===== config.mk =====
export PLATFORM = asap7
export DESIGN_NAME = fpu_ss_mem_buffer
export DESIGN_NICKNAME = d
export VERILOG_FILES = /design/src/rtl/fpu_ss_mem_buffer.sv
export SDC_FILE = /design/constraint.sdc
export NUM_CORES = 1
export LEC_CHECK = 0
export ABC_AREA = 1
export BUFFER_PORTS_ARGS = -buffer_cell BUFx4_ASAP7_75t_R
export CAP_MARGIN = 10
export CORE_ASPECT_RATIO = 0.6
export CORE_UTILIZATION = 55
export CORNER = TC
export CTS_CLUSTER_SIZE = 14
export DETAILED_ROUTE_END_ITERATION = 10
export HOLD_SLACK_MARGIN = 15.0
export PLACE_DENSITY = 0.78
export SLEW_MARGIN = 20
export SYNTH_ARGS = -nofsm -noshare
export SYNTH_HDL_FRONTEND = slang
export SYNTH_SLANG_ARGS = --single-unit

===== constraint.sdc =====
# times in ps, capacitances in fF
create_clock -name clk_i -period 224 [get_ports clk_i]
set_input_delay 33.6 -clock clk_i [delete_from_list [all_inputs] [get_ports clk_i]]
set_output_delay 33.6 -clock clk_i [all_outputs]
set_load 0.5 [all_outputs]

===== src/rtl/fpu_ss_mem_buffer.sv =====
// In-order memory-metadata FIFO between the FPU subsystem controller and the load/store result path.
// Optional sticky protocol-error flag is built only when FPU_SS_MEM_BUF_ERR_EN is defined.
package fpu_ss_mem_buffer_pkg;
  typedef struct packed {
    logic       we;
    logic [4:0] rd;
    logic [3:0] core_id;
  } mem_metadata_t;
endpackage

module fpu_ss_mem_buffer
  import fpu_ss_mem_buffer_pkg::*;
#(
  parameter int unsigned DEPTH = 2,
  parameter int unsigned CNT_W = $clog2(DEPTH + 1)
) (
  input  logic             clk_i,
  input  logic             rst_i,
  input  logic             flush_i,
  input  logic             push_valid_i,
  output logic             push_ready_o,
  input  mem_metadata_t    push_data_i,
  output logic             pop_valid_o,
  input  logic             pop_ready_i,
  output mem_metadata_t    pop_data_o,
  output logic [CNT_W-1:0] usage_o,
  output logic             full_o,
  output logic             empty_o,
  output logic             err_o
);

  localparam int unsigned PTR_W = (DEPTH > 1) ? $clog2(DEPTH) : 1;
  localparam logic [PTR_W-1:0] LAST_PTR = PTR_W'(DEPTH - 1);

  mem_metadata_t    mem [DEPTH];
  logic [PTR_W-1:0] wr_ptr;
  logic [PTR_W-1:0] rd_ptr;
  logic [CNT_W-1:0] cnt;
  logic             full;
  logic             empty;
  logic             push;
  logic             pop;

  function automatic logic [PTR_W-1:0] ptr_inc(input logic [PTR_W-1:0] p);
    return (p == LAST_PTR) ? '0 : p + PTR_W'(1);
  endfunction

  // Handshakes use only registered occupancy, so push_ready_o never sees pop_ready_i.
  always_comb begin
    full  = (cnt == CNT_W'(DEPTH));
    empty = (cnt == '0);
    push  = push_valid_i & ~full;
    pop   = pop_ready_i & ~empty;
  end

  always_ff @(posedge clk_i or posedge rst_i) begin
    if (rst_i) begin
      wr_ptr <= '0;
      rd_ptr <= '0;
      cnt    <= '0;
    end else if (flush_i) begin
      wr_ptr <= '0;
      rd_ptr <= '0;
      cnt    <= '0;
    end else begin
      if (push) wr_ptr <= ptr_inc(wr_ptr);
      if (pop)  rd_ptr <= ptr_inc(rd_ptr);
      case ({push, pop})
        2'b10:   cnt <= cnt + CNT_W'(1);
        2'b01:   cnt <= cnt - CNT_W'(1);
        default: cnt <= cnt;
      endcase
    end
  end

  // Payload is never cleared; the empty mask on pop_data_o hides stale entries.
  always_ff @(posedge clk_i) begin
    if (push && !flush_i) mem[wr_ptr] <= push_data_i;
  end

  always_comb begin
    push_ready_o = ~full;
    pop_valid_o  = ~empty;
    pop_data_o   = empty ? '0 : mem[rd_ptr];
    usage_o      = cnt;
    full_o       = full;
    empty_o      = empty;
  end

`ifdef FPU_SS_MEM_BUF_ERR_EN
  logic err_q;

  always_ff @(posedge clk_i or posedge rst_i) begin
    if (rst_i) begin
      err_q <= 1'b0;
    end else if (flush_i) begin
      err_q <= 1'b0;
    end else if ((pop_ready_i && empty) || (push_valid_i && full)) begin
      err_q <= 1'b1;
    end
  end

  assign err_o = err_q;
`else
  assign err_o = 1'b0;
`endif

endmodule


==> results.txt, run 1 <==
The flow ran to the end, but the final reports show violations. The final reports fail on negative setup slack. The number of standard cells after synthesis came out at 159.

The worst pin sits at a relative slew slack of 0.740. TritonCTS built the clock tree. The final setup slack of the worst path is -35.4 ps. The netlist area before placement came out at 20.1 um2. Excluding fillers, the count of instances in the completed layout stands at 260. The initial utilization of the core area, before any placement, comes to 0.563.

The half-perimeter wire length after detailed placement is 303 um. The power consumption is 696 uW. The analysis attributes to net switching a power of 243 uW. The number of CTS-inserted buffers came out at 3. The share of final-layout standard cells stronger than drive strength 1 is 0.540.

After detailed routing, the M3 layer carries 219 um of wire. The final number of max-transition violations came to 0. The total overflow reported by the global router is 0. The repair_antennas step left the layout with diodes totalling 0. At the end of the flow, the number of nets in the layout was 242. The clock tree root driver cell is BUFx2_ASAP7_75t_R.

The M3 track utilization from global routing is 0.175. Data on the critical path arrives at its endpoint at 226 ps. The global-route M2 utilization came out at 0.188. Max-cap violations in this run came to 0.

The number of global-route vias before repair is 1496. Row generation in the floorplan step produced 17 rows. The longest clock path from root to sink contains 2 buffers. The overall die area is 65.5 um2.

The Yosys warning count is 1. The total instance count after detailed placement came out at 230. Subtracting the final worst setup slack from the clock period gives 259 ps. For this design the static power due to leakage is 27.6 nW. Setup repair after global routing could not meet its margin everywhere.

The initial detailed-routing violation count came out at 30. The placed standard-cell area came out at 24.6 um2. The final weighted congestion of routability-driven global placement is 0.501.

Across the VDD grid, the largest voltage drop is 6.12 mV. Dividing the detail-routed wire length by the instance count gives 1.78 um. The detail route stage leaves a number of antenna-violating nets equal to 0. The per-instance average area after synthesis is 0.126 um2. The M2 routed wirelength after detailed routing came out at 167 um. STA classifies the critical path endpoint as an output pin. Entering global routing, the biggest net connects 23 pins.

The clock-pin slew on the worst setup and hold paths is 45 ps. For this run, asynchronously set or reset flops after synthesis account for 0.167. The count of different cell masters after synthesis is 24. CTS built an H-tree with a depth of 1.

For the pin with the worst max-slew slack, the measured transition is 83.2 ps. Wires add up to 463 um. The power per cell area is 24000 mW/mm2. The cell-internal power came out at 453 uW. The core region is 35.7 um2. The most congested layer reported by global routing is M2.

The sequential share of the synthesized area came out at 0.366. The switching portion of total power came out at 0.349. The final period utilization is 1.16.

The routed layout has 1618 vias. The number of synthesized register bits is 24. The remaining design rule violation count came out at 0. The most instantiated flip-flop cell in the synthesis netlist is DFFHQNx1_ASAP7_75t_R.

The required time of the critical path came out at 190 ps. The worst min-delay path class is input pin to flop. The critical path is of the flop to output pin type. Of the total power, combinational logic draws 0.570. The count of endpoints failing hold in the final timing report is 0. The clock sink total came out at 24. Compared with the post-synthesis result, the final layout area differs by 44.2%. STA classifies the critical path startpoint as a flop. The wire length of the first global-routing pass came out at 699 um. The detailed-route vias per instance is 6.22.

The horizontal die dimension is 9.80 um. The number of iterations in the first detailed-routing pass is 3. The share of total power dissipated in the clock network is 0.090.

The upper clock frequency limit came out at 3850 MHz. Across every metal layer, demand over resource in global routing totals 0.0858. The clock latency reported for the late side of the worst-skew pair came out at 52 ps. The count of input and output buffers came out at 30.

32 I/O pins were placed. The final count of negative-setup-slack endpoints is 37. The die is 6.68 um tall. The largest fanout on the critical path came out at 22. The sum of M4 wire segment lengths after detailed routing came out at 58 um. Of the total power, registers draw 0.340. The final cell area excluding filler cells is 29.0 um2. Clock skew on the completed layout was measured at 5.60 ps. In the global route stage, M4 resource usage came out at 0.0306.
sequential cells by signal, summed over array words and instances, names as in the netlist:
| signal | count |
|---|---|
| rd_ptr | 1 |
| usage_o | 2 |
| mem | 20 |
| wr_ptr | 1 |
cells by family (layout without fill, tap and decap cells):
kind of cell / count (synthesis) / after routing / share of synthesized area
and+or+nand+nor: 63 / 65 / 0.335
buffers and inverters: 39 / 101 / 0.126
AOI/OAI and AO/OA: 29 / 29 / 0.153
DFF: 24 / 24 / 0.366
other: 2 / 5 / 0.00435
xor gates and xnor gates: 2 / 2 / 0.0160
final cells by class:
class                   instances  area, um2
multi-input cells              96       11.1
repair buffers                 67       7.42
flip-flops and latches         24       7.35
fillers                       144       6.72
inverters                      29       1.44
well taps                      34      0.991
clock buffers                   4      0.335
tie cells                       5      0.219
repair inverters                1     0.0875
synthesized netlist by cell type, types with 3 or more instances:
cell | instances | area, um2
NAND2x1_ASAP7_75t_R | 24 | 2.10
INVx1_ASAP7_75t_R | 27 | 1.18
OA211x2_ASAP7_75t_R | 10 | 1.17
OAI21x1_ASAP7_75t_R | 5 | 0.583
DFFASRHQNx1_ASAP7_75t_R | 4 | 1.52
AO21x1_ASAP7_75t_R | 10 | 0.875
BUFx2_ASAP7_75t_R | 5 | 0.365
DFFHQNx1_ASAP7_75t_R | 20 | 5.83
AOI21x1_ASAP7_75t_R | 3 | 0.350
NAND2x2_ASAP7_75t_R | 18 | 2.62
BUFx6f_ASAP7_75t_R | 3 | 0.437
NOR2x1_ASAP7_75t_R | 5 | 0.437
AND3x1_ASAP7_75t_R | 12 | 1.05
final timing paths:
check                                     from       endpoint  slack (ps)  cells after the start
worst min-delay path            push_data_i[4]      mem[0][4]          17                      4
worst max-delay path                    rd_ptr  pop_data_o[0]         -35                      4
max in group asynchronous                rst_i     usage_o[1]         187                      4
worst max register to register      usage_o[0]         wr_ptr         -21                      6
min in group asynchronous                rst_i     usage_o[0]          18                      4
worst min register to register       mem[1][3]      mem[1][3]          64                      2
stage by stage:
stage               setup WS (ps)  hold slack (ps)  setup TNS [ps]  utilization
CTS                         -35.4             19.4            -459        0.777
global route                -43.2             15.1            -783        0.812
finish                      -35.4             16.8            -597        0.812
floorplan                    10.7             21.1               0            -
global placement             2.44             47.8               0        0.689
detailed placement          -3.42             48.3           -22.2        0.689
critical path, cell delays in order, from the launching register on:
cell                     delay, ps
DFFASRHQNx1_ASAP7_75t_R         66
BUFx6f_ASAP7_75t_R              30
NAND2x1_ASAP7_75t_R             12
OA211x2_ASAP7_75t_R             37
BUFx4_ASAP7_75t_R               26
power by group through the flow:
stage | clock network, mW | registers [mW] | logic, mW
6_report | 0.0625 | 0.237 | 0.397
5_1_grt | 0.0667 | 0.239 | 0.411
4_1_cts | 0.0617 | 0.236 | 0.360
3_5_place_dp | 0 | 0.242 | 0.300
3_3_place_gp | 0 | 0.241 | 0.294
2_1_floorplan | 0 | 0.240 | 0.212
repair_timing:
| action | 4_1_cts | 5_1_grt |
|---|---|---|
| hold buffers | 12 | 0 |
| hold endpoints to repair | 14 | 0 |
| cloned | 3 | 1 |
| endpoints found under the setup margin | 34 | 39 |
| setup buffers | 5 | 6 |
| pin swaps | 18 | 23 |
| resized for setup | 45 | 19 |
cells in the final DEF (no fill, tap or decap), drive strengths merged:
master / count
AND2: 1
INV: 30
TIELO: 1
BUF: 71
OR3: 2
TIEHI: 4
AND3: 14
AO21: 11
NAND2: 43
XOR2: 2
DFFHQN: 20
DFFASRHQN: 4
NOR2: 5
OAI21: 5
OA211: 10
AOI21: 3
routing by layer:
metal  vias up  part of all wire
M7           -                 0
M6           0                 0
M5           0             0.037
M4          20              0.13
M3         130              0.47
M2         847              0.36
M1         621                 -
(Power assumes the default switching activity.)
==> run 2, diff against run 1 <==
Settings changed: CORE_UTILIZATION 55 to 30, CTS_CLUSTER_DIAMETER set to 5, PLACE_DENSITY 0.78 to 0.47.
==> run 2 against run 1 <==
Net effect:
- highest routed layer unchanged
- largest power group unchanged
- clock power is 6.9% lower
- cell count is 6.9% higher
- critical path depth is 1 higher
- critical path type unchanged
- fmax is 3.0% lower
- the run still ends with negative setup slack unresolved
- register-to-register slack better by 5 ps
==> results.txt, run 2 (synthesized netlist as in run 1, its figures left out) <==
The flow ran to the end, but the final reports show violations. The checks that failed: negative setup slack. The internal reg-to-reg setup slack is -16 ps. In this run the worst setup path terminates at pop_data_o[6]. The initial detailed-routing violation count came out at 31. The site row count is 23. The half-perimeter wire length after detailed placement came out at 326 um.

The share of final-layout standard cells stronger than drive strength 1 came out at 0.547. The count of endpoints failing hold in the final timing report is 0. STA classifies the critical path startpoint as a flop. The largest single stage delay on the critical path is 69 ps. The clock arrives with 4.31 ps of skew. The first global-routing pass estimated 738 um of wire. The number of CTS-inserted buffers came out at 3.

The multi-input combinational cells in the finished layout cover a total of 10.9 um2. The final number of max-transition violations came out at 0. The pin count of the biggest net entering global routing came out at 23. The overall die area came out at 105 um2.

Input and output buffers added on the ports amount to 30. The via count is 1576. The flip-flop count of the largest register after layout is 20. Ranked by flip-flop count, first place goes to mem. The average wire per cell in the routed design is 1.67 um. The area of the core came out at 65.4 um2. The critical path is of the flop to output pin type. Setup violations remaining at the end of the flow were counted as 37. The final antenna-violating net count is 0. During I/O placement, the number of pins put on the boundary was 32.

The upper clock frequency limit is 3740 MHz. The critical path crosses 5 cells after its start point. STA classifies the critical path endpoint as an output pin. From synthesis to final layout, the design area changed by 50.1%. The path depth of the worst reg2reg path came out at 9. The maximum buffer depth of the clock tree is 2. The power per cell area came out at 23600 mW/mm2. For this configuration, the core starts out at a cell density of 0.307. In this run the vertical extent of the chip is 8.34 um. The cell sitting at the root of the clock tree is a BUFx2_ASAP7_75t_R. The library cell used most frequently in the layout, excluding fill and tap cells, is BUFx6f_ASAP7_75t_R. The layout net count came out at 248. The antenna cell count is 0.

The tightest min-delay check is of the input pin to async pin type. The tightest slew margin relative to the limit came out at 0.771. The cell family contributing the most delay on the critical path is flip-flops. The total instance count after detailed placement is 242. The time the final worst path needs with I/O delays and setup is 267 ps.

The total overflow reported by the global router is 0. The top cell types in the final layout, fill and taps aside, are 29 x BUFx6f_ASAP7_75t_R, 28 x NAND2x2_ASAP7_75t_R, 25 x INVx1_ASAP7_75t_R, 20 x DFFHQNx1_ASAP7_75t_R, 16 x BUFx3_ASAP7_75t_R. The remaining design rule violation count is 0. The startpoint of the lowest-slack register-to-register path is usage_o[0].

The worst-case IR drop observed on VDD is 8.38 mV. The critical path goes through BUFx3 -> AND2x4 -> INVx5 -> OA211x2 -> BUFx6f. The highest-delay cell along the critical path is DFFASRHQNx1_ASAP7_75t_R. After the flow finishes, the layout carries non-filler instances totaling 278.

The data arrival time at the worst-slack endpoint came out at 234 ps. The number of global-route vias before repair was 1532. The max-cap violation count came out at 0.

The H-tree level count came out at 1. The power consumption came out at 711 uW. Measured along the x axis, the die boundary spans 12.6 um. The leakage power summed over all cells is 29.4 nW. The slew of the pin with the lowest slew margin came out at 73.4 ps. The clock tree from TritonCTS is built. The launching element of the worst setup path is usage_o[0].

The number of buffer and inverter instances along the worst setup path is 3. The required time of the critical path came out at 190 ps. The number of iterations in the first detailed-routing pass came out at 2. The combined global-route utilization of all metal layers is 0.0567. Summed over all layers, the routed wires come to 464 um. The detailed-route vias per instance came out at 5.67. The final setup slack of the worst path is -43.5 ps. Counting the fill cells in the layout gives 321. The clock latency reported for the late side of the worst-skew pair came out at 51 ps. In this run the critical register-to-register path is captured at mem[0][0].

The clock drives 24 sinks. Setup repair after global routing could not meet its margin everywhere. The final weighted congestion of routability-driven global placement is 0.479. The largest fanout on the critical path came out at 6.

The area used by sequential logic in the layout is 7.35 um2. The clock-pin slew on the worst setup and hold paths came out at 46 ps. Of the available clock period, the critical path in the final layout requires 1.19.
==> run 2: where the power goes <==
| part | switching (mW) | internal, mW |
|---|---|---|
| logic | 0.181 | 0.237 |
| clock network | 0.0423 | 0.0159 |
| registers | 0.0237 | 0.211 |
| total | 0.247 | 0.464 |
==> run 2: layer usage <==
metal / GRT usage / wire length, um
M7: 0 / 0
M6: 0 / 0
M5: 0.0127 / 18
M4: 0.0227 / 33
M3: 0.109 / 207
M2: 0.130 / 204
==> run 2: worst min-delay path: cells and delay by family <==
kind / cells / cell delay (ps)
buffers and inverters: 4 / 73
==> run 2: repair_timing <==
| item | CTS | global route |
|---|---|---|
| hold endpoints to repair | 14 | 0 |
| setup buffers | 17 | 4 |
| pin swaps | 12 | 13 |
| cloned | 2 | 0 |
| resized for setup | 60 | 9 |
| endpoints found under the setup margin | 34 | 40 |
| hold buffers | 12 | 0 |
==> run 2: metrics by stage <==
stage / util / cell area, um2 / worst slack [ps] / TNS (ps) / hold slack, ps
global route: 0.461 / 30.2 / -51.5 / -1077 / 17.1
detailed placement: 0.380 / 24.9 / -8.45 / -128 / 47.4
CTS: 0.454 / 29.7 / -43.1 / -698 / 16.3
global placement: 0.380 / 24.9 / -3.92 / -73.0 / 47.5
floorplan: - / 20.2 / 10.7 / 0 / 21.1
finish: 0.461 / 30.2 / -43.5 / -826 / 17.7
==> run 2: worst min path at each step <==
stage                  to  slack, ps   from  cells past startpoint
3_3_place_gp       rd_ptr         47  rst_i                      2
6_report           rd_ptr         18  rst_i                      4
3_5_place_dp       rd_ptr         47  rst_i                      2
4_1_cts            rd_ptr         16  rst_i                      4
2_1_floorplan      rd_ptr         21  rst_i                      1
5_1_grt        usage_o[0]         17  rst_i                      4
==> run 2: final cells by class <==
type                            count  share of cell area
Clock buffer                        3             0.00725
Clock inverter                      1             0.00242
Inverter                           29              0.0479
Multi-Input combinational cell     95               0.360
Sequential cell                    24               0.244
Tap cell                           46              0.0445
Tie cell                            5             0.00725
Timing Repair Buffer               74               0.284
Timing Repair inverter              1             0.00290
==> run 3, diff against run 2 <==
Settings changed: BUFFER_PORTS_ARGS -buffer_cell BUFx4_ASAP7_75t_R to unset, CORE_UTILIZATION 30 to 55, DONT_BUFFER_PORTS set to 1, PLACE_DENSITY 0.47 to 0.7.
==> run 3 against run 2 <==
Net effect:
- the flow still finishes with violations (negative setup slack)
- sequential power about the same
- register-to-register slack improved by 4 ps
- flip-flop and latch count unchanged
- total power decreased by 16%
- via count decreased by 3.4%
- clock skew decreased by 0.12 ps
- combinational power decreased by 26%
- global-route usage increased by 2.1 points
- largest cell class unchanged
- largest power group unchanged
==> results.txt, run 3 (synthesized netlist as in run 1, its figures left out) <==
The final count of negative-setup-slack endpoints came out at 29. Subtracting the final worst setup slack from the clock period gives 243 ps. The worst setup slack before clock tree synthesis came out at 2.26 ps. The maximum buffer depth of the clock tree is 2. The pin count of the biggest net entering global routing is 21.

The worst register-to-register path ends at mem[0][0]. The slew of the pin with the lowest slew margin is 77.1 ps. The startpoint of the lowest-slack hold path is pop_ready_i. The number of global-route vias before repair was 1419. The clock latency reported for the late side of the worst-skew pair came out at 49 ps. The clock sink total came out at 24. The count of input and output buffers is 0. The worst setup path is captured at an output pin. From left edge to right edge, the die measures 9.80 um. The final number of max-transition violations came out at 0. Global routing finished with a remaining overflow of 0. Ranked by flip-flop count, first place goes to mem.

The upper clock frequency limit came out at 4120 MHz. The max-cap violation count came out at 0. The analysis attributes to cell leakage a power of 22.8 nW. The overall die area is 65.5 um2. The worst hold path passes through 4 cells.

The half-perimeter wire length after detailed placement is 271 um. The clock tree root driver cell is BUFx2_ASAP7_75t_R. The area of the core came out at 35.7 um2. The H-tree level count is 1. In the layout the commonest cells are 35 x BUFx2_ASAP7_75t_R, 31 x NAND2x2_ASAP7_75t_R, 26 x INVx1_ASAP7_75t_R, 20 x DFFHQNx1_ASAP7_75t_R, 16 x BUFx3_ASAP7_75t_R. The tightest slew margin relative to the limit came out at 0.759. TritonCTS created 3 clock buffers. The final weighted congestion of routability-driven global placement is 0.495. The number of ports placed on the die boundary is 32. The placed standard-cell area came out at 21.4 um2. The startpoint identified for the worst register-to-register timing path is usage_o[1]. The effective utilization at floorplan came out at 0.563. The run finished, with violations left. The path with the worst hold slack has its endpoint at usage_o[1].

Dividing the detail-routed wire length by the instance count gives 1.67 um. The number of iterations in the first detailed-routing pass came out at 4. The clock-pin slew on the worst setup and hold paths came out at 39 ps.

The final reports fail on negative setup slack. The count of endpoints failing hold in the final timing report came out at 0. On the final layout, the worst clock skew is 4.19 ps. The wire length of the first global-routing pass came out at 634 um. Counting the fill cells in the layout gives 181. The largest fanout on the critical path is 11. The initial detailed-routing violation count came out at 32. The share of final-layout standard cells stronger than drive strength 1 is 0.521.

The via count is 1523. The number of cells on the worst reg-to-reg path is 8. The register with the most flip-flops in the layout has 20 of them. The antenna cell count came out at 0.

The critical path starts at usage_o[1]. Setup repair after global routing could not meet its margin everywhere. For this run, the total global-route usage over all layers was measured as 0.0778. The clock tree from TritonCTS is built. The worst setup path is launched from a flop.

The remaining design rule violation count is 0. The chip height is 6.68 um. At the end of the flow, the number of nets in the layout was 232.

The site row count came out at 17. For the worst setup path, the data required time is 190 ps. The worst hold path belongs to the class input pin to flop.

The worst IR drop on VDD is 4.97 mV. The final cell area excluding filler cells is 26.6 um2. The critical path is of the flop to output pin type.

The power per cell area came out at 22400 mW/mm2. The total length of routed wires came out at 417 um. The final antenna-violating net count came out at 0. The area growth from synthesis to layout came out at 32.6%. The detailed-route vias per instance came out at 6.12.

The final setup slack of the worst path is -19.0 ps. Leaving out fill and tap cells, the most frequent cell in the layout is BUFx2_ASAP7_75t_R. Across all register-to-register paths, the minimum setup slack is -12 ps. The data arrival time at the worst-slack endpoint came out at 209 ps. In the finished design, the share of the clock period the worst path needs comes to 1.08.
run 3: changes by cell type in the layout (fill, tap and decap cells not counted), moves of 2 or more:
cell	change
NAND2x2_ASAP7_75t_R	+3
BUFx12f_ASAP7_75t_R	-2
NAND2x1_ASAP7_75t_R	-3
BUFx4_ASAP7_75t_R	-15
BUFx6f_ASAP7_75t_R	-19
BUFx2_ASAP7_75t_R	+20
run 3: worst max path at each step:
stage,endpoint,slack [ps]
4_1_cts,pop_data_o[5],-17
3_3_place_gp,mem[1][7],6
5_1_grt,pop_data_o[5],-25
2_1_floorplan,mem[0][0],11
6_report,pop_data_o[4],-19
3_5_place_dp,mem[1][6],2
run 3: stage by stage:
stage	std cells	util	total power, mW	hold WS, ps	TNS [ps]
2_1_floorplan	162	-	0.452	21.1	0
3_3_place_gp	198	0.600	0.480	24.3	0
3_5_place_dp	198	0.600	0.486	25.2	0
4_1_cts	234	0.681	0.559	15.4	-196
5_1_grt	249	0.746	0.617	16.2	-544
6_report	249	0.746	0.598	16.5	-338
run 3: timing repair:
item / 4_1_cts / 5_1_grt
endpoints found under the hold margin: 28 / 4
pin swaps: 11 / 22
hold buffers: 28 / 4
gates resized for setup: 7 / 21
gates cloned: 0 / 4
endpoints found under the setup margin: 13 / 36
setup buffers: 5 / 8
run 3: critical path, cell delays in order (launching register included):
cell and delay (ps):
DFFASRHQNx1_ASAP7_75t_R 66, BUFx3_ASAP7_75t_R 23, AND2x4_ASAP7_75t_R 21, INVx5_ASAP7_75t_R 10, OA211x2_ASAP7_75t_R 37
run 3: where the power goes:
part | leakage (nW) | internal, mW | total (mW) | switching, mW
clock network | 0.205 | 0.0141 | 0.0509 | 0.0368
registers | 5.22 | 0.211 | 0.236 | 0.0249
logic | 17.4 | 0.152 | 0.310 | 0.159
run 3: area by class of cell:
cell class / count / area [um2] / share of cell area
Clock buffer: 3 / 0.219 / 0.00821
Inverter: 29 / 1.43 / 0.0536
Multi-Input combinational cell: 96 / 11.2 / 0.422
Sequential cell: 24 / 7.35 / 0.276
Tap cell: 34 / 0.991 / 0.0372
Tie cell: 5 / 0.219 / 0.00821
Timing Repair Buffer: 58 / 5.19 / 0.195
run 3: metal layers:
layer | up-vias | global-route usage | wire length, um
M1 | 600 | - | -
M2 | 800 | 0.166 | 160
M3 | 99 | 0.159 | 198
M4 | 22 | 0.0293 | 40
M5 | 2 | 0.0237 | 17
M6 | 0 | 0 | 0
M7 | - | 0 | 0
